[src/rtl/pc_gen_pkg.sv]
// Shared constants and types for the fetch-stage PC generator.
package pc_gen_pkg;

    // Every instruction is one 32-bit word.
    localparam int ILEN_BYTES = 4;

    // Which redirect source won the priority decision this cycle.
    typedef enum logic [1:0] {
        RD_NONE = 2'd0,
        RD_TRAP = 2'd1,
        RD_JALR = 2'd2,
        RD_BR   = 2'd3
    } redirect_src_e;

    // Low-bit masks, zero-extended to XLEN at the point of use.
    localparam logic [1:0] INSN_ALIGN_MASK = 2'b11;  // cleared on trap vectors
    localparam logic [1:0] JALR_LSB_MASK   = 2'b01;  // cleared on jalr targets
    localparam logic [1:0] MISALIGN_MASK   = 2'b10;  // set => not word aligned

endpackage

[src/rtl/pc_gen_if.sv]
// Fetch request bus between the PC generator and instruction memory.
interface pc_gen_if #(
    parameter int XLEN = 32
);
    logic            fetch_valid;
    logic            fetch_ready;
    logic [XLEN-1:0] fetch_ad;
    logic [XLEN-1:0] prev_ad;

    modport master (
        output fetch_valid,
        output fetch_ad,
        output prev_ad,
        input  fetch_ready
    );

    modport slave (
        input  fetch_valid,
        input  fetch_ad,
        input  prev_ad,
        output fetch_ready
    );
endinterface

[src/rtl/pc_ras.sv]
// Return-address stack: circular buffer with pointer and occupancy count.
// The top entry is kept in its own register so ras_top is pure state.
module pc_ras
    import pc_gen_pkg::*;
#(
    parameter int XLEN      = 32,
    parameter int RAS_DEPTH = 4
) (
    input  logic            clk,
    input  logic            rst,
    input  logic            push,
    input  logic [XLEN-1:0] push_ad,
    input  logic            pop,
    output logic [XLEN-1:0] top,
    output logic            empty
);
    localparam int PW = $clog2(RAS_DEPTH);
    localparam int CW = PW + 1;

    logic [XLEN-1:0] mem [RAS_DEPTH];
    logic [PW-1:0]   ptr_q, ptr_d;
    logic [CW-1:0]   cnt_q, cnt_d;
    logic [XLEN-1:0] top_q, top_d;
    logic            wr_en;
    logic [PW-1:0]   wr_idx;
    logic            is_empty;
    logic            is_full;

    assign is_empty = (cnt_q == '0);
    assign is_full  = (cnt_q == CW'(RAS_DEPTH));

    // Decode push/pop into a storage write plus next pointer, count and top.
    always_comb begin
        ptr_d  = ptr_q;
        cnt_d  = cnt_q;
        top_d  = top_q;
        wr_en  = 1'b0;
        wr_idx = ptr_q;
        if (push && pop && !is_empty) begin
            // Replace the current top in place.
            wr_en  = 1'b1;
            wr_idx = ptr_q - PW'(1);
            top_d  = push_ad;
        end else if (push) begin
            // When full, ptr already points at the oldest entry, so it is overwritten.
            wr_en  = 1'b1;
            wr_idx = ptr_q;
            ptr_d  = ptr_q + PW'(1);
            cnt_d  = is_full ? cnt_q : cnt_q + CW'(1);
            top_d  = push_ad;
        end else if (pop && !is_empty) begin
            ptr_d  = ptr_q - PW'(1);
            cnt_d  = cnt_q - CW'(1);
            top_d  = (cnt_q > CW'(1)) ? mem[ptr_q - PW'(2)] : '0;
        end
    end

    // Stack storage; contents need no reset because count gates visibility.
    always_ff @(posedge clk) begin
        if (wr_en) begin
            mem[wr_idx] <= push_ad;
        end
    end

    // Pointer, count and cached top register.
    always_ff @(posedge clk) begin
        if (rst) begin
            ptr_q <= '0;
            cnt_q <= '0;
            top_q <= '0;
        end else begin
            ptr_q <= ptr_d;
            cnt_q <= cnt_d;
            top_q <= top_d;
        end
    end

    assign top   = top_q;
    assign empty = is_empty;
endmodule

[src/rtl/pc_gen.sv]
// Fetch-stage program counter: sequential advance under valid/ready,
// prioritised redirects with misalignment rejection, and a RAS.
module pc_gen
    import pc_gen_pkg::*;
#(
    parameter int              XLEN      = 32,
    parameter logic [XLEN-1:0] RESET_VEC = '0,
    parameter int              RAS_DEPTH = 4
) (
    input  logic            clk,
    input  logic            rst,
    pc_gen_if.master        fetch,
    input  logic            stall,
    input  logic            trap_valid,
    input  logic [XLEN-1:0] trap_vec,
    input  logic            jalr_valid,
    input  logic [XLEN-1:0] jalr_target,
    input  logic            br_valid,
    input  logic [XLEN-1:0] br_base,
    input  logic [XLEN-1:0] br_offset,
    output logic            flush,
    output logic            misalign,
    output logic [XLEN-1:0] misalign_ad,
    input  logic            ras_push,
    input  logic [XLEN-1:0] ras_push_ad,
    input  logic            ras_pop,
    output logic [XLEN-1:0] ras_top,
    output logic            ras_empty
);
    localparam logic [XLEN-1:0] TRAP_KEEP = ~XLEN'(INSN_ALIGN_MASK);
    localparam logic [XLEN-1:0] JALR_KEEP = ~XLEN'(JALR_LSB_MASK);
    localparam logic [XLEN-1:0] MIS_BITS  = XLEN'(MISALIGN_MASK);

    logic [XLEN-1:0] pc_q, pc_d;
    logic [XLEN-1:0] prev_q, prev_d;
    logic            flush_q, flush_d;
    logic            misalign_q, misalign_d;
    logic [XLEN-1:0] misalign_ad_q, misalign_ad_d;
    redirect_src_e   src;
    logic [XLEN-1:0] tgt;
    logic            accept;
    logic            valid;

    // A request is offered in every cycle that reset is not asserted, so the
    // first post-reset cycle already presents RESET_VEC.
    assign valid  = !rst;
    assign accept = valid && fetch.fetch_ready;

    // Pick the winning redirect, then compute next PC and status pulses.
    always_comb begin
        src = RD_NONE;
        tgt = '0;
        if (trap_valid) begin
            src = RD_TRAP;
            tgt = trap_vec & TRAP_KEEP;
        end else if (jalr_valid) begin
            src = RD_JALR;
            tgt = jalr_target & JALR_KEEP;
        end else if (br_valid) begin
            src = RD_BR;
            tgt = br_base + br_offset;
        end

        pc_d          = pc_q;
        prev_d        = accept ? pc_q : prev_q;
        flush_d       = 1'b0;
        misalign_d    = 1'b0;
        misalign_ad_d = misalign_ad_q;
        if (src != RD_NONE) begin
            // Trap vectors are forced aligned, so only jalr/branch can be rejected.
            if (src != RD_TRAP && (tgt & MIS_BITS) != '0) begin
                misalign_d    = 1'b1;
                misalign_ad_d = tgt;
            end else begin
                pc_d    = tgt;
                flush_d = 1'b1;
            end
        end else if (!stall && accept) begin
            pc_d = pc_q + XLEN'(ILEN_BYTES);
        end
    end

    // PC, last-accepted address and redirect status registers.
    always_ff @(posedge clk) begin
        if (rst) begin
            pc_q          <= RESET_VEC;
            prev_q        <= RESET_VEC;
            flush_q       <= 1'b0;
            misalign_q    <= 1'b0;
            misalign_ad_q <= '0;
        end else begin
            pc_q          <= pc_d;
            prev_q        <= prev_d;
            flush_q       <= flush_d;
            misalign_q    <= misalign_d;
            misalign_ad_q <= misalign_ad_d;
        end
    end

    assign fetch.fetch_valid = valid;
    assign fetch.fetch_ad    = pc_q;
    assign fetch.prev_ad     = prev_q;
    assign flush             = flush_q;
    assign misalign          = misalign_q;
    assign misalign_ad       = misalign_ad_q;

    pc_ras #(
        .XLEN      (XLEN),
        .RAS_DEPTH (RAS_DEPTH)
    ) u_ras (
        .clk     (clk),
        .rst     (rst),
        .push    (ras_push),
        .push_ad (ras_push_ad),
        .pop     (ras_pop),
        .top     (ras_top),
        .empty   (ras_empty)
    );
endmodule

[src/flat_wrapper.sv]
// flat-port wrapper written by rule: the top's interface ports become plain ports
module pc_gen_flat import pc_gen_pkg::*;
#(
    parameter int              XLEN      = 32,
    parameter logic [XLEN-1:0] RESET_VEC = '0,
    parameter int              RAS_DEPTH = 4
)
  (clk, rst, stall, trap_valid, trap_vec, jalr_valid, jalr_target, br_valid, br_base, br_offset, flush, misalign, misalign_ad, ras_push, ras_push_ad, ras_pop, ras_top, ras_empty, fetch_fetch_valid, fetch_fetch_ad, fetch_prev_ad, fetch_fetch_ready);
  pc_gen_if #(.XLEN(XLEN)) fetch_i ();
  input  logic clk;
  input  logic rst;
  input  logic stall;
  input  logic trap_valid;
  input  logic [XLEN-1:0] trap_vec;
  input  logic jalr_valid;
  input  logic [XLEN-1:0] jalr_target;
  input  logic br_valid;
  input  logic [XLEN-1:0] br_base;
  input  logic [XLEN-1:0] br_offset;
  output logic flush;
  output logic misalign;
  output logic [XLEN-1:0] misalign_ad;
  input  logic ras_push;
  input  logic [XLEN-1:0] ras_push_ad;
  input  logic ras_pop;
  output logic [XLEN-1:0] ras_top;
  output logic ras_empty;
  output wire logic [$bits(fetch_i.fetch_valid)-1:0] fetch_fetch_valid;
  output wire logic [$bits(fetch_i.fetch_ad)-1:0] fetch_fetch_ad;
  output wire logic [$bits(fetch_i.prev_ad)-1:0] fetch_prev_ad;
  input wire logic [$bits(fetch_i.fetch_ready)-1:0] fetch_fetch_ready;
  assign fetch_fetch_valid = fetch_i.fetch_valid;
  assign fetch_fetch_ad = fetch_i.fetch_ad;
  assign fetch_prev_ad = fetch_i.prev_ad;
  assign fetch_i.fetch_ready = fetch_fetch_ready;
  pc_gen #(.XLEN(XLEN), .RESET_VEC(RESET_VEC), .RAS_DEPTH(RAS_DEPTH)) u_core (.clk(clk), .rst(rst), .fetch(fetch_i), .stall(stall), .trap_valid(trap_valid), .trap_vec(trap_vec), .jalr_valid(jalr_valid), .jalr_target(jalr_target), .br_valid(br_valid), .br_base(br_base), .br_offset(br_offset), .flush(flush), .misalign(misalign), .misalign_ad(misalign_ad), .ras_push(ras_push), .ras_push_ad(ras_push_ad), .ras_pop(ras_pop), .ras_top(ras_top), .ras_empty(ras_empty));
endmodule
[config.mk]
export PLATFORM = ihp-sg13g2
export DESIGN_NAME = pc_gen_flat
export DESIGN_NICKNAME = d
export VERILOG_FILES = /design/src/rtl/pc_gen_pkg.sv /design/src/rtl/pc_gen_if.sv /design/src/rtl/pc_ras.sv /design/src/rtl/pc_gen.sv /design/src/flat_wrapper.sv
export SDC_FILE = /design/constraint.sdc
export NUM_CORES = 1
export LEC_CHECK = 0
export ABC_AREA = 1
export BUFFER_PORTS_ARGS = -buffer_cell sg13g2_buf_2
export CAP_MARGIN = 10
export CORE_MARGIN = 20
export CORE_UTILIZATION = 57
export DETAILED_ROUTE_END_ITERATION = 7
export GPL_TIMING_DRIVEN = 0
export PLACE_DENSITY_LB_ADDON = 0.1
export SLEW_MARGIN = 20
export SYNTH_ARGS = -nofsm -noshare
export SYNTH_HDL_FRONTEND = slang
export SYNTH_HIERARCHICAL = 1
export SYNTH_SLANG_ARGS = --single-unit
[constraint.sdc]
create_clock -name clk -period 3.3 [get_ports clk]
set_input_delay 0.33 -clock clk [delete_from_list [all_inputs] [get_ports clk]]
set_output_delay 0.33 -clock clk [all_outputs]
set_load 0.02 [all_outputs]
After elaboration in Yosys (flattened, before gate mapping) --
Memory sizes are Yosys's and may differ from the RTL's. Cells that the tools add are included.
Storage, ports and cells: flip-flop bits (word level) 135, latch bits 0, memory bits (writable) 128, memory bits (read-only) 0, input port bits 169, output and inout port bits 132, memories 1
Cells by class: $add $sub $neg 7, multiply operators 0, div/mod/pow operators 0, $lt $le $gt $ge 1, eq/ne operators 4, shift operators 0, mux-type cells 25, bitwise operators 2, reduce and logical (&&, ||, !) cells 19
Memory list:
- u_core.u_ras.mem | depth 4, bits a word 32, rd ports 1, clocked after Yosys merged registers in 0, write ports 1, RTL line pc_ras.sv:20 | logic [XLEN-1:0] mem [RAS_DEPTH];
Operator list (count):
- $mux 32 | 10
- $add 32x3->32 const B | 1
- $add 32x32->32 | 1
- $mux 2 | 6
- $mux 3 | 3
- $logic_and 1x1->1 | 6
- $mux 1 | 6
- $reduce_and 2->1 | 3
- $reduce_bool 2->1 | 3
- $ne 2x2->1 const B | 2
- $add 3x1->3 const B | 1
- $eq 3x3->1 const B | 1
- $gt 3x1->1 const B | 1
- $logic_not 1->1 | 3
- $logic_not 3->1 | 1
- $reduce_and 3->1 | 1
- $reduce_bool 3->1 | 1
- $sub 3x1->3 const B | 1
- $add 2x1->2 const B | 1
- $ne 2x1->1 const B | 1
- $not 1->1 | 2
- $reduce_or 2->1 | 1
- $sub 2x1->2 const B | 1
- $sub 2x2->2 const B | 1

Logic depth before layout (Yosys ltp) --
Gate-level depths: netlist of run 1.
depth after elaboration 7, gate-level depth with buffers 41

Hierarchy --
Netlist of run 1, hierarchy kept.
By module, submodules not included:
- pc_ras | times used 1, cells each 1089, area each 16059.3 µm², sequential area each 8083.2 µm²
- pc_gen | times used 1, cells each 869, area each 11271.1 µm², sequential area each 4800.9 µm²

Worst setup path before layout of run 1 --
No wires, ideal clock.
path kind register to register, from reg u_core.pc_q[3], in the netlist u_core/fetch.fetch_ad[3], to reg u_core.pc_q[31], in the netlist u_core/fetch.fetch_ad[31], library setup time 0.122 ns, data arrival time 2.765 ns, data required time 3.178 ns, setup slack 0.413 ns, stages on the path, launching flop included 42, buffers on the path 0, path through dfrbpq_1 > nand2_2 > nor2_2 > inv_2 > nor2_2 > inv_2 > nor2_2 > inv_2 > nor2_2 > inv_2 > nor2_2 > inv_2 > nor2_2 > inv_2 > nor2_2 > inv_2 > nor2_2 > inv_2 > [6 not listed] > nor2_2 > inv_2 > nor2_2 > inv_2 > nor3_2 > nand2_2 > nor2_2 > nand2_2 > nor2_2 > nand2_2 > nor2_2 > nand2_2 > nor2_2 > nand2_2 > nor2_2 > xnor2_1 > a21oi_1 > a21oi_2
On the way: cells in the longest elaborated chain, start to end 3
RTL lines:
- from (decl) | RTL line pc_gen.sv:34 | logic [XLEN-1:0] pc_q, pc_d;
- from (signal assigned) | RTL line pc_gen.sv:92 | pc_q <= pc_d;
- $add 32x3->32 | RTL line pc_gen.sv:79 | pc_d = pc_q + XLEN'(ILEN_BYTES);
- $mux 32 | RTL line pc_gen.sv:78 | end else if (!stall && accept) begin
- $mux 32 | RTL line pc_gen.sv:69 | if (src != RD_NONE) begin
Every way passes these cells. The select of a mux whose other input is x is not followed. A chain may end at the register's enable or synchronous reset.

Final worst setup path of run 1 --
from reg u_core.pc_q[2], in the netlist u_core/fetch.fetch_ad[2], to reg u_core.pc_q[14], in the netlist u_core/fetch.fetch_ad[14]
Same word-level chain as after synthesis.

==> impl_metrics.env, run 1 <==
export IMPL_num_nets_final=2914
export IMPL_vias=16343
export IMPL_slew_headroom_pct=76.96
export IMPL_power_leakage_nw=949.1
export IMPL_start_kind="flip-flop"
export IMPL_pwr_share_clk_pct=25.7
export IMPL_synth_seq_cells=263
export IMPL_end_kind="flip-flop"
export IMPL_stdcell_area_mm2=0.03533
export IMPL_antenna_found_initial=0
export IMPL_fmax_mhz=275.6
export IMPL_p_int_mw=8.428
export IMPL_setup_violations=5
export IMPL_yosysMostFrequentCell="nand2_1"
export IMPL_ant_nets=0
export IMPL_power_frac_seq_pct=50.7
export IMPL_via_per_inst=5.941
export IMPL_start_util_pct=58.08
export IMPL_swShare_pct=26.60
export IMPL_crit_family="buffers and inverters"
export IMPL_io_buffer_count=295
export IMPL_setup_ws_ns=-0.3286
export IMPL_netlist_top_cells_count="475 x nand2_1, 263 x dfrbpq_1, 240 x a21oi_1"
export IMPL_power_mw=11.48
export IMPL_cts_root_buffer="buf_8"
export IMPL_insertion_delay_ns=0.31
export IMPL_drt_initial_drc_count=1321
export IMPL_netlist_top_cells_area="dfrbpq_1 47%, nand2_1 13%, a21oi_1 8.0%"
export IMPL_syn_inst=1958
export IMPL_core_mm2=0.04706
export IMPL_place_hpwl_um=63220
export IMPL_synth_area_per_cell_um2=13.96
export IMPL_period_share_pct=110.0
export IMPL_drv_fanout=0
export IMPL_hold_viol=0
export IMPL_power_switching_mw=3.055
export IMPL_comb_power_share_pct=23.6
export IMPL_setup_tns_final_ns=-0.8618
export IMPL_cts_tree="done"
export IMPL_die_area_mm2=0.06707
export IMPL_rsz0062_at_grt="true"
export IMPL_wire_per_inst_um=28.83
export IMPL_grt_start_max_net_pins=9
export IMPL_hp_class="primary input to flip-flop"
export IMPL_critPathMaxFanout=3
export IMPL_grt_pass1_wl_um=113200
export IMPL_synth_cell_types=28
export IMPL_area_delta_synth_final_pct=29.27
export IMPL_grt_pass1_vias=15688
export IMPL_cap_violations=0
export IMPL_grt_overflow=0
export IMPL_power_density_mw_per_mm2=325.0
export IMPL_finalCriticalPeriod_ns=3.629
export IMPL_clk_pin_slew_ns=0.03
export IMPL_clk_path_buf_depth=3
export IMPL_cts_buffers=42
export IMPL_wl_um=79310
export IMPL_drc=0
export IMPL_io_pins=301
export IMPL_outcome="complete, but fails checks"
export IMPL_diodes=0
export IMPL_clock_skew_ns=0.01291
export IMPL_synth_top_area_cell="dfrbpq_1"
export IMPL_critPathMaxStageDelay_ns=0.19
export IMPL_syn_area_mm2=0.02733
export IMPL_ctsHtreeMaxLevel=3
export IMPL_dieHeight_um=259.0
export IMPL_first_pass_iters=5
export IMPL_tapCellCount=0
export IMPL_worstMarginPinSlew_ns=0.5777
export IMPL_gp_congestion=0.6404
export IMPL_drv_slew=0
export IMPL_yosysTopAreaCellShare_pct=47.14
export IMPL_ir_drop_uv=25080
export IMPL_die_width_um=259.0
export IMPL_r2r_setup_slack_ns=-0.33
export IMPL_critPathSlowestCell="dfrbpq_2"
export IMPL_track_usage_pct=14.73
export IMPL_violations="negative setup slack"
export IMPL_dpl_cell_area_mm2=0.03287
export IMPL_crit_top_cell="buf_1"
export IMPL_drive_gt1_share_pct=16.79
export IMPL_crit_type="flip-flop to flip-flop"
export IMPL_synthFlopType="dfrbpq_1"
export IMPL_ys_warn_count=5
export IMPL_num_rows=57
export IMPL_cp_arrival_ns=3.79
export IMPL_clock_sinks=263
export IMPL_critical_path_required_ns=3.47
export IMPL_whs_ns=0.2295
export IMPL_cp_num_buf_inv=31
export IMPL_ys_seq_area_share_pct=47.14
[cells in the final DEF (no fill, tap or decap), types with 5 or more instances in the layout]
cell type and count:
dfrbpq_1 261, inv_1 170, nor2b_1 5, nand3_1 152
xnor2_1 18, xor2_1 10, buf_1 273, nor3_1 12
nand2b_1 5, nor2_2 20, inv_2 17, buf_2 317
a221oi_1 25, or2_1 5, tiehi 263, o21ai_1 198
buf_8 36, a21oi_2 6, buf_16 40, nand2_2 15
nand4_1 66, nand2_1 475, buf_4 6, nor2_1 108
a21oi_1 236
[repair_timing]
action                                  4_1_cts  5_1_grt
endpoints found under the setup margin        1        5
gates resized for setup                       0       10
pin swaps                                     2       23
hold buffers                                  0        0
setup buffers                                 2       51
[flip-flops by register name, summed over array words and instances, names as in the netlist]
register	count
u_core/fetch.fetch_ad	32
u_core/fetch.prev_ad	32
u_core/flush	1
u_core/misalign	1
u_core/misalign_ad	32
u_core/u_ras/cnt_q	3
u_core/u_ras/mem	128
u_core/u_ras/ptr_q	2
u_core/u_ras/top	32
[tightest hold or removal path: cells and delay by family]
kind,cells,cell delay (ns)
simple gates,2,0.10
buf+inv,1,0.08
[power groups by stage]
stage | clock, mW | sequential, mW | combinational, mW
after floorplan | 0 | 5.83 | 1.58
after global placement | 0 | 5.82 | 2.37
after detailed placement | 0 | 5.85 | 2.62
after CTS | 2.95 | 5.82 | 2.64
after global routing | 3.06 | 5.88 | 2.96
final | 2.95 | 5.83 | 2.70
[final timing paths]
path,start,end,cells after the start
max,u_core/fetch.fetch_ad[2]$_SDFFE_PP0P_,u_core/fetch.fetch_ad[14]$_SDFFE_PP0P_,44
min,ras_push_ad[14],u_core/u_ras/mem[3][14]$_DFFE_PP_,3
max reg2reg,u_core/fetch.fetch_ad[2]$_SDFFE_PP0P_,u_core/fetch.fetch_ad[14]$_SDFFE_PP0P_,44
min reg2reg,u_core/u_ras/mem[2][17]$_DFFE_PP_,u_core/u_ras/mem[2][17]$_DFFE_PP_,2
[metrics by stage]
stage	std cells	setup WS [ns]	util, %
finish	2751	-0.3286	75.08
global placement	2514	0.1554	67.79
detailed placement	2648	0.006650	69.86
global route	2751	-0.4903	75.08
floorplan	2219	0.4129	-
CTS	2700	0.01106	74.21
[final cells by class]
class	count	area [µm²]
flip-flops and latches	263	12890
multi-input cells	1366	11880
fillers	2202	11730
repair buffers	482	4035
clock buffers	49	2027
tie cells	263	1909
plain buffers	141	1546
inverters	186	1043
clock inverters	1	5.443
[per-layer routing]
metal,GRT usage (%),wire length (µm),share of wire (%),up-vias
Metal1,-,-,-,8025
Metal4,0.3646,5254,6.6,34
Metal2,32.70,35430,45,7401
Metal3,26.43,38360,48,883
Metal5,0,264,0.33,-
[kinds of logic after synthesis]
logic type | synth area share [%]
compound gates | 16.16
buf+inv | 9.467
other cells | 0.05311
flops | 47.14
simple gates | 25.69
xor+xnor | 1.487
Note: power is estimated with default switching activity, not from simulation.
==> run 2: changes to the inputs <==
--- a/config.mk
+++ b/config.mk
@@ -8,12 +8,11 @@
 export ABC_AREA = 1
 export BUFFER_PORTS_ARGS = -buffer_cell sg13g2_buf_2
 export CAP_MARGIN = 10
-export CORE_MARGIN = 20
+export CORE_MARGIN = 30
 export CORE_UTILIZATION = 57
 export DETAILED_ROUTE_END_ITERATION = 7
 export GPL_TIMING_DRIVEN = 0
-export PLACE_DENSITY_LB_ADDON = 0.1
-export SLEW_MARGIN = 20
+export PLACE_DENSITY_LB_ADDON = 0.15
 export SYNTH_ARGS = -nofsm -noshare
 export SYNTH_HDL_FRONTEND = slang
 export SYNTH_HIERARCHICAL = 1
==> impl_metrics.env, run 2 (synthesis gave the netlist of run 1 again) <==
export IMPL_clk_path_buf_depth=3
export IMPL_die_area_mm2=0.07782
export IMPL_end_kind="flip-flop"
export IMPL_drv_fanout=0
export IMPL_power_density_mw_per_mm2=324.4
export IMPL_gp_congestion=0.6238
export IMPL_drv_slew=0
export IMPL_p_int_mw=8.428
export IMPL_wl_um=82380
export IMPL_wire_per_inst_um=29.86
export IMPL_pwr_share_clk_pct=25.8
export IMPL_ir_drop_uv=10700
export IMPL_regMostFlops="u_core/u_ras/mem"
export IMPL_r2r_cells=41
export IMPL_drc=0
export IMPL_io_buffer_count=295
export IMPL_power_switching_mw=3.057
export IMPL_fmax_mhz=288.6
export IMPL_insertion_delay_ns=0.31
export IMPL_place_inst=2648
export IMPL_crit_top_cell="nor2_2"
export IMPL_slew_headroom_pct=75.78
export IMPL_grt_overflow=0
export IMPL_crit_type="flip-flop to flip-flop"
export IMPL_final_cell_mix="473 x nand2_1, 317 x buf_2, 281 x buf_1, 263 x tiehi, 261 x dfrbpq_1"
export IMPL_cts_root_buffer="buf_8"
export IMPL_clock_sinks=263
export IMPL_core_mm2=0.04706
export IMPL_use_metal3_pct=23.41
export IMPL_finalCoreUtilization_pct=75.24
export IMPL_critPathMaxStageDelay_ns=0.19
export IMPL_r2r_start="u_core/fetch.fetch_ad[2]$_SDFFE_PP0P_"
export IMPL_drt_initial_drc_count=1263
export IMPL_hold_viol=0
export IMPL_busiest_layer="Metal2"
export IMPL_place_hpwl_um=65940
export IMPL_area_delta_synth_final_pct=29.54
export IMPL_swShare_pct=26.61
export IMPL_dieHeight_um=279.0
export IMPL_critPathSlowestCell="dfrbpq_2"
export IMPL_cap_violations=0
export IMPL_dpl_worst_slack_ns=-0.04694
export IMPL_critPathMaxFanout=3
export IMPL_period_share_pct=105.0
export IMPL_grt_pass1_vias=15722
export IMPL_ctsHtreeMaxLevel=3
export IMPL_setup_violations=6
export IMPL_io_pins=301
export IMPL_grt_pass1_wl_um=117300
export IMPL_via_per_inst=5.924
export IMPL_r2r_end="u_core/fetch.fetch_ad[31]$_SDFFE_PP0P_"
export IMPL_start_util_pct=58.08
export IMPL_min_to="u_core/u_ras/mem[3][7]$_DFFE_PP_"
export IMPL_setup_ws_ns=-0.1646
export IMPL_track_usage_pct=13.24
export IMPL_ant_nets=0
export IMPL_grt_use_metal4_pct=0.2050
export IMPL_violations="negative setup slack"
export IMPL_clk_pin_slew_ns=0.03
export IMPL_drive_gt1_share_pct=16.89
export IMPL_hp_class="primary input to flip-flop"
export IMPL_finalCriticalPeriod_ns=3.465
export IMPL_grt_start_max_net_pins=9
export IMPL_power_mw=11.49
export IMPL_cts_tree="done"
export IMPL_cp_arrival_ns=3.65
export IMPL_diodes=0
export IMPL_antenna_found_initial=0
export IMPL_clock_skew_ns=0.009055
export IMPL_final_common_cell="nand2_1"
export IMPL_metal2_usage_pct=29.92
export IMPL_power_leakage_nw=943.4
export IMPL_r2r_setup_slack_ns=-0.16
export IMPL_worstMarginPinSlew_ns=0.6072
export IMPL_stdcell_count=2759
export IMPL_comb_power_share_pct=23.5
export IMPL_power_frac_seq_pct=50.7
export IMPL_start_kind="flip-flop"
export IMPL_tapCellCount=0
export IMPL_crit_start="u_core/fetch.fetch_ad[2]$_SDFFE_PP0P_"
export IMPL_largest_reg_flops=128
export IMPL_min_from="ras_push_ad[7]"
export IMPL_worstHoldPathCells=3
export IMPL_rsz0062_at_grt="true"
export IMPL_first_pass_iters=5
export IMPL_critical_path_required_ns=3.48
export IMPL_num_rows=57
export IMPL_num_nets_final=2922
export IMPL_die_width_um=279.0
export IMPL_vias=16343
export IMPL_outcome="complete, but fails checks"
export IMPL_cts_buffers=42
## run 2: worst max path at each step
stage | to | slack [ns] | depth (start not counted)
floorplan | u_core/fetch.fetch_ad[31]$_SDFFE_PP0P_ | 0.41 | 41
global placement | u_core/fetch.fetch_ad[30]$_SDFFE_PP0P_ | 0.15 | 37
detailed placement | u_core/fetch.fetch_ad[31]$_SDFFE_PP0P_ | -0.05 | 41
CTS | u_core/fetch.fetch_ad[31]$_SDFFE_PP0P_ | 0.009 | 41
global route | u_core/fetch.fetch_ad[31]$_SDFFE_PP0P_ | -0.37 | 41
finish | u_core/fetch.fetch_ad[31]$_SDFFE_PP0P_ | -0.16 | 41
## run 2: power by group through the flow
stage               clock network, mW  registers, mW  logic, mW
CTS                              2.95           5.81       2.64
global placement                    0           5.81       2.38
global route                     3.07           5.87       2.97
finish                           2.96           5.82       2.70
detailed placement                  0           5.84       2.61
floorplan                           0           5.83       1.58
## run 2: what timing repair did
item / CTS / global route
setup buffers: 6 / 57
endpoints found under the setup margin: 2 / 7
resized for setup: 1 / 13
pin swaps: 7 / 23
hold buffers: 0 / 0
## run 2: layout make-up
cell class | instances | area [µm²]
clock buffers | 49 | 2027
plain buffers | 141 | 1546
clock inverters | 1 | 5.443
fillers | 2197 | 11650
tie cells | 263 | 1909
repair buffers | 490 | 4093
inverters | 186 | 1041
flip-flops and latches | 263 | 12890
multi-input cells | 1366 | 11900
## run 2: per-stage QoR
stage          hold WS, ns   TNS, ns  area, µm²
3_5_place_dp        0.2766  -0.04694      32870
3_3_place_gp        0.2735         0      31900
2_1_floorplan       0.2646         0      29220
5_1_grt             0.2064    -1.839      35400
4_1_cts             0.2102         0      34950
6_report            0.2317   -0.5498      35400
## run 2: layer usage
layer / vias to the layer above / share of wire (%) / routed length [µm]
Metal5: - / 0.092 / 76
Metal4: 15 / 6.7 / 5495
Metal3: 866 / 49 / 40020
Metal2: 7425 / 45 / 36790
Metal1: 8037 / - / -
## run 2: critical path: cells and delay by family, from the launching register on
family	cells	cell delay, ns
flops	1	0.19
compound gates	2	0.16
simple gates	26	2.27
buf+inv	12	0.59
xor+xnor	1	0.13
==> run 3: changes to the inputs <==
--- a/config.mk
+++ b/config.mk
@@ -7,12 +7,11 @@
 export LEC_CHECK = 0
 export ABC_AREA = 1
 export BUFFER_PORTS_ARGS = -buffer_cell sg13g2_buf_2
-export CAP_MARGIN = 10
 export CORE_MARGIN = 30
 export CORE_UTILIZATION = 57
 export DETAILED_ROUTE_END_ITERATION = 7
 export GPL_TIMING_DRIVEN = 0
-export PLACE_DENSITY_LB_ADDON = 0.15
+export PLACE_DENSITY = 0.83
 export SYNTH_ARGS = -nofsm -noshare
 export SYNTH_HDL_FRONTEND = slang
 export SYNTH_HIERARCHICAL = 1
==> constraint.sdc (replaced) <==
create_clock -name clk -period 3.3 [get_ports clk]
set_input_delay 0.495 -clock clk [delete_from_list [all_inputs] [get_ports clk]]
set_output_delay 0.495 -clock clk [all_outputs]
set_load 0.02 [all_outputs]
==> impl_metrics.env, run 3 (synthesis gave the netlist of run 1 again) <==
export IMPL_drv_slew=0
export IMPL_clock_sinks=263
export IMPL_power_mw=11.50
export IMPL_antenna_found_initial=0
export IMPL_hp_class="flip-flop to flip-flop"
export IMPL_largest_reg_flops=128
export IMPL_power_density_mw_per_mm2=326.6
export IMPL_insertion_delay_ns=0.31
export IMPL_rsz0062_at_grt="true"
export IMPL_cts_tree="done"
export IMPL_core_mm2=0.04706
export IMPL_grt_overflow=0
export IMPL_grt_start_max_net_pins=9
export IMPL_r2r_end="u_core/fetch.fetch_ad[31]$_SDFFE_PP0P_"
export IMPL_hold_viol=0
export IMPL_io_pins=301
export IMPL_diodes=0
export IMPL_fmax_mhz=300.6
export IMPL_final_cell_mix="471 x nand2_1, 316 x buf_2, 263 x tiehi, 261 x dfrbpq_1, 257 x buf_1"
export IMPL_start_kind="flip-flop"
export IMPL_grt_pass1_wl_um=118300
export IMPL_critical_path_required_ns=3.49
export IMPL_dpl_cell_area_mm2=0.03287
export IMPL_place_hpwl_um=65860
export IMPL_finalCriticalPeriod_ns=3.327
export IMPL_ctsHtreeMaxLevel=3
export IMPL_ant_nets=0
export IMPL_die_area_mm2=0.07782
export IMPL_crit_type="flip-flop to flip-flop"
export IMPL_cap_violations=0
export IMPL_io_buffer_count=295
export IMPL_vias=16496
export IMPL_first_pass_iters=4
export IMPL_grt_pass1_vias=15876
export IMPL_regMostFlops="u_core/u_ras/mem"
export IMPL_num_nets_final=2898
export IMPL_track_usage_pct=13.34
export IMPL_slew_headroom_pct=77.04
export IMPL_cts_buffers=42
export IMPL_stdcell_area_mm2=0.03522
export IMPL_wl_um=82440
export IMPL_worstMarginPinSlew_ns=0.5757
export IMPL_critPathMaxStageDelay_ns=0.19
export IMPL_critPathCapture="u_core/fetch.fetch_ad[31]$_SDFFE_PP0P_"
export IMPL_tapCellCount=0
export IMPL_violations="negative setup slack"
export IMPL_power_leakage_nw=965.6
export IMPL_period_share_pct=100.8
export IMPL_cts_root_buffer="buf_8"
export IMPL_r2r_cells=41
export IMPL_die_width_um=279.0
export IMPL_setup_violations=2
export IMPL_drv_fanout=0
export IMPL_cp_arrival_ns=3.52
export IMPL_clk_pin_slew_ns=0.03
export IMPL_clk_path_buf_depth=3
export IMPL_dieHeight_um=279.0
export IMPL_crit_start="u_core/fetch.fetch_ad[2]$_SDFFE_PP0P_"
export IMPL_clock_skew_ns=0.007036
export IMPL_drive_gt1_share_pct=16.97
export IMPL_start_util_pct=58.08
export IMPL_critPathSlowestCell="dfrbpq_2"
export IMPL_drc=0
export IMPL_r2r_setup_slack_ns=-0.03
export IMPL_wire_per_inst_um=30.14
export IMPL_num_rows=57
export IMPL_min_from="u_core/u_ras/mem[1][16]$_DFFE_PP_"
export IMPL_gp_congestion=0.6044
export IMPL_critPathMaxFanout=3
export IMPL_nFillCells=2156
export IMPL_ir_drop_uv=8833
export IMPL_outcome="complete, but fails checks"
export IMPL_drt_initial_drc_count=1103
export IMPL_final_common_cell="nand2_1"
export IMPL_end_kind="flip-flop"
export IMPL_via_per_inst=6.031
export IMPL_crit_top_cell="nor2_2"
export IMPL_area_delta_synth_final_pct=28.89
export IMPL_r2r_start="u_core/fetch.fetch_ad[2]$_SDFFE_PP0P_"
export IMPL_setup_ws_ns=-0.02702
## run 3: changes by cell type in the layout (fill, tap and decap cells not counted), moves of 2 or more
cell / before / now
nand2_2: 17 / 19
nor2_1: 106 / 108
nor2_2: 22 / 20
a21oi_1: 234 / 236
buf_1: 281 / 257
nand2_1: 473 / 471
a21oi_2: 8 / 6
## run 3: what timing repair did
action,4_1_cts,5_1_grt
endpoints found under the hold margin,0,0
setup endpoints to repair,2,14
pin swaps,4,29
gates resized for setup,0,11
setup buffers,4,33
hold buffers,0,0
## run 3: metal layers
layer / global-route usage (%) / part of all wire [%] / wire length [µm]
Metal4: 0.5154 / 6.8 / 5609
Metal5: 0.06667 / 0.31 / 254
Metal2: 31.24 / 47 / 38760
Metal3: 22.41 / 46 / 37820
## run 3: worst min-delay path by stage
stage,endpoint,slack (ns),depth (start not counted)
final,u_core/u_ras/mem[1][16]$_DFFE_PP_,0.29,2
after global routing,u_core/u_ras/mem[3][4]$_DFFE_PP_,0.30,2
after CTS,u_core/u_ras/mem[2][2]$_DFFE_PP_,0.28,2
after detailed placement,u_core/u_ras/mem[2][2]$_DFFE_PP_,0.28,2
after global placement,u_core/u_ras/mem[0][6]$_DFFE_PP_,0.27,2
after floorplan,u_core/u_ras/mem[0][0]$_DFFE_PP_,0.26,2
## run 3: layout make-up
type / count / area [µm²] / share of cell area, %
flip-flops and latches: 263 / 12890 / 36.59
multi-input cells: 1366 / 11880 / 33.74
repair buffers: 466 / 3925 / 11.14
clock buffers: 49 / 2027 / 5.754
tie cells: 263 / 1909 / 5.419
plain buffers: 141 / 1546 / 4.389
inverters: 186 / 1041 / 2.957
clock inverters: 1 / 5.443 / 0.01545
## run 3: worst max-delay path: cells and delay by family (launching register included)
family                 cells  cell delay [ns]
XOR/XNOR                   1             0.11
AND/OR/NAND/NOR           26             2.23
flip-flops                 1             0.19
AO/OA/AOI/OAI              2             0.14
buffers and inverters     12             0.51
## run 3: power by group
| part | internal [mW] | switching, mW |
|---|---|---|
| combinational | 0.963 | 1.76 |
| clock | 1.95 | 1.00 |
| sequential | 5.51 | 0.313 |
| total | 8.43 | 3.07 |
## run 3: stage by stage
step | TNS [ns] | hold slack, ns | util, % | setup slack [ns] | std cells
5_1_grt | -0.5833 | 0.2977 | 74.86 | -0.1800 | 2735
4_1_cts | 0 | 0.2846 | 74.24 | 0.008894 | 2702
3_5_place_dp | -0.6996 | 0.2766 | 69.86 | -0.1350 | 2648
2_1_floorplan | 0 | 0.2646 | - | 0.4129 | 2219
3_3_place_gp | -0.1200 | 0.2748 | 67.79 | -0.04597 | 2514
6_report | -0.02727 | 0.2891 | 74.86 | -0.02702 | 2735
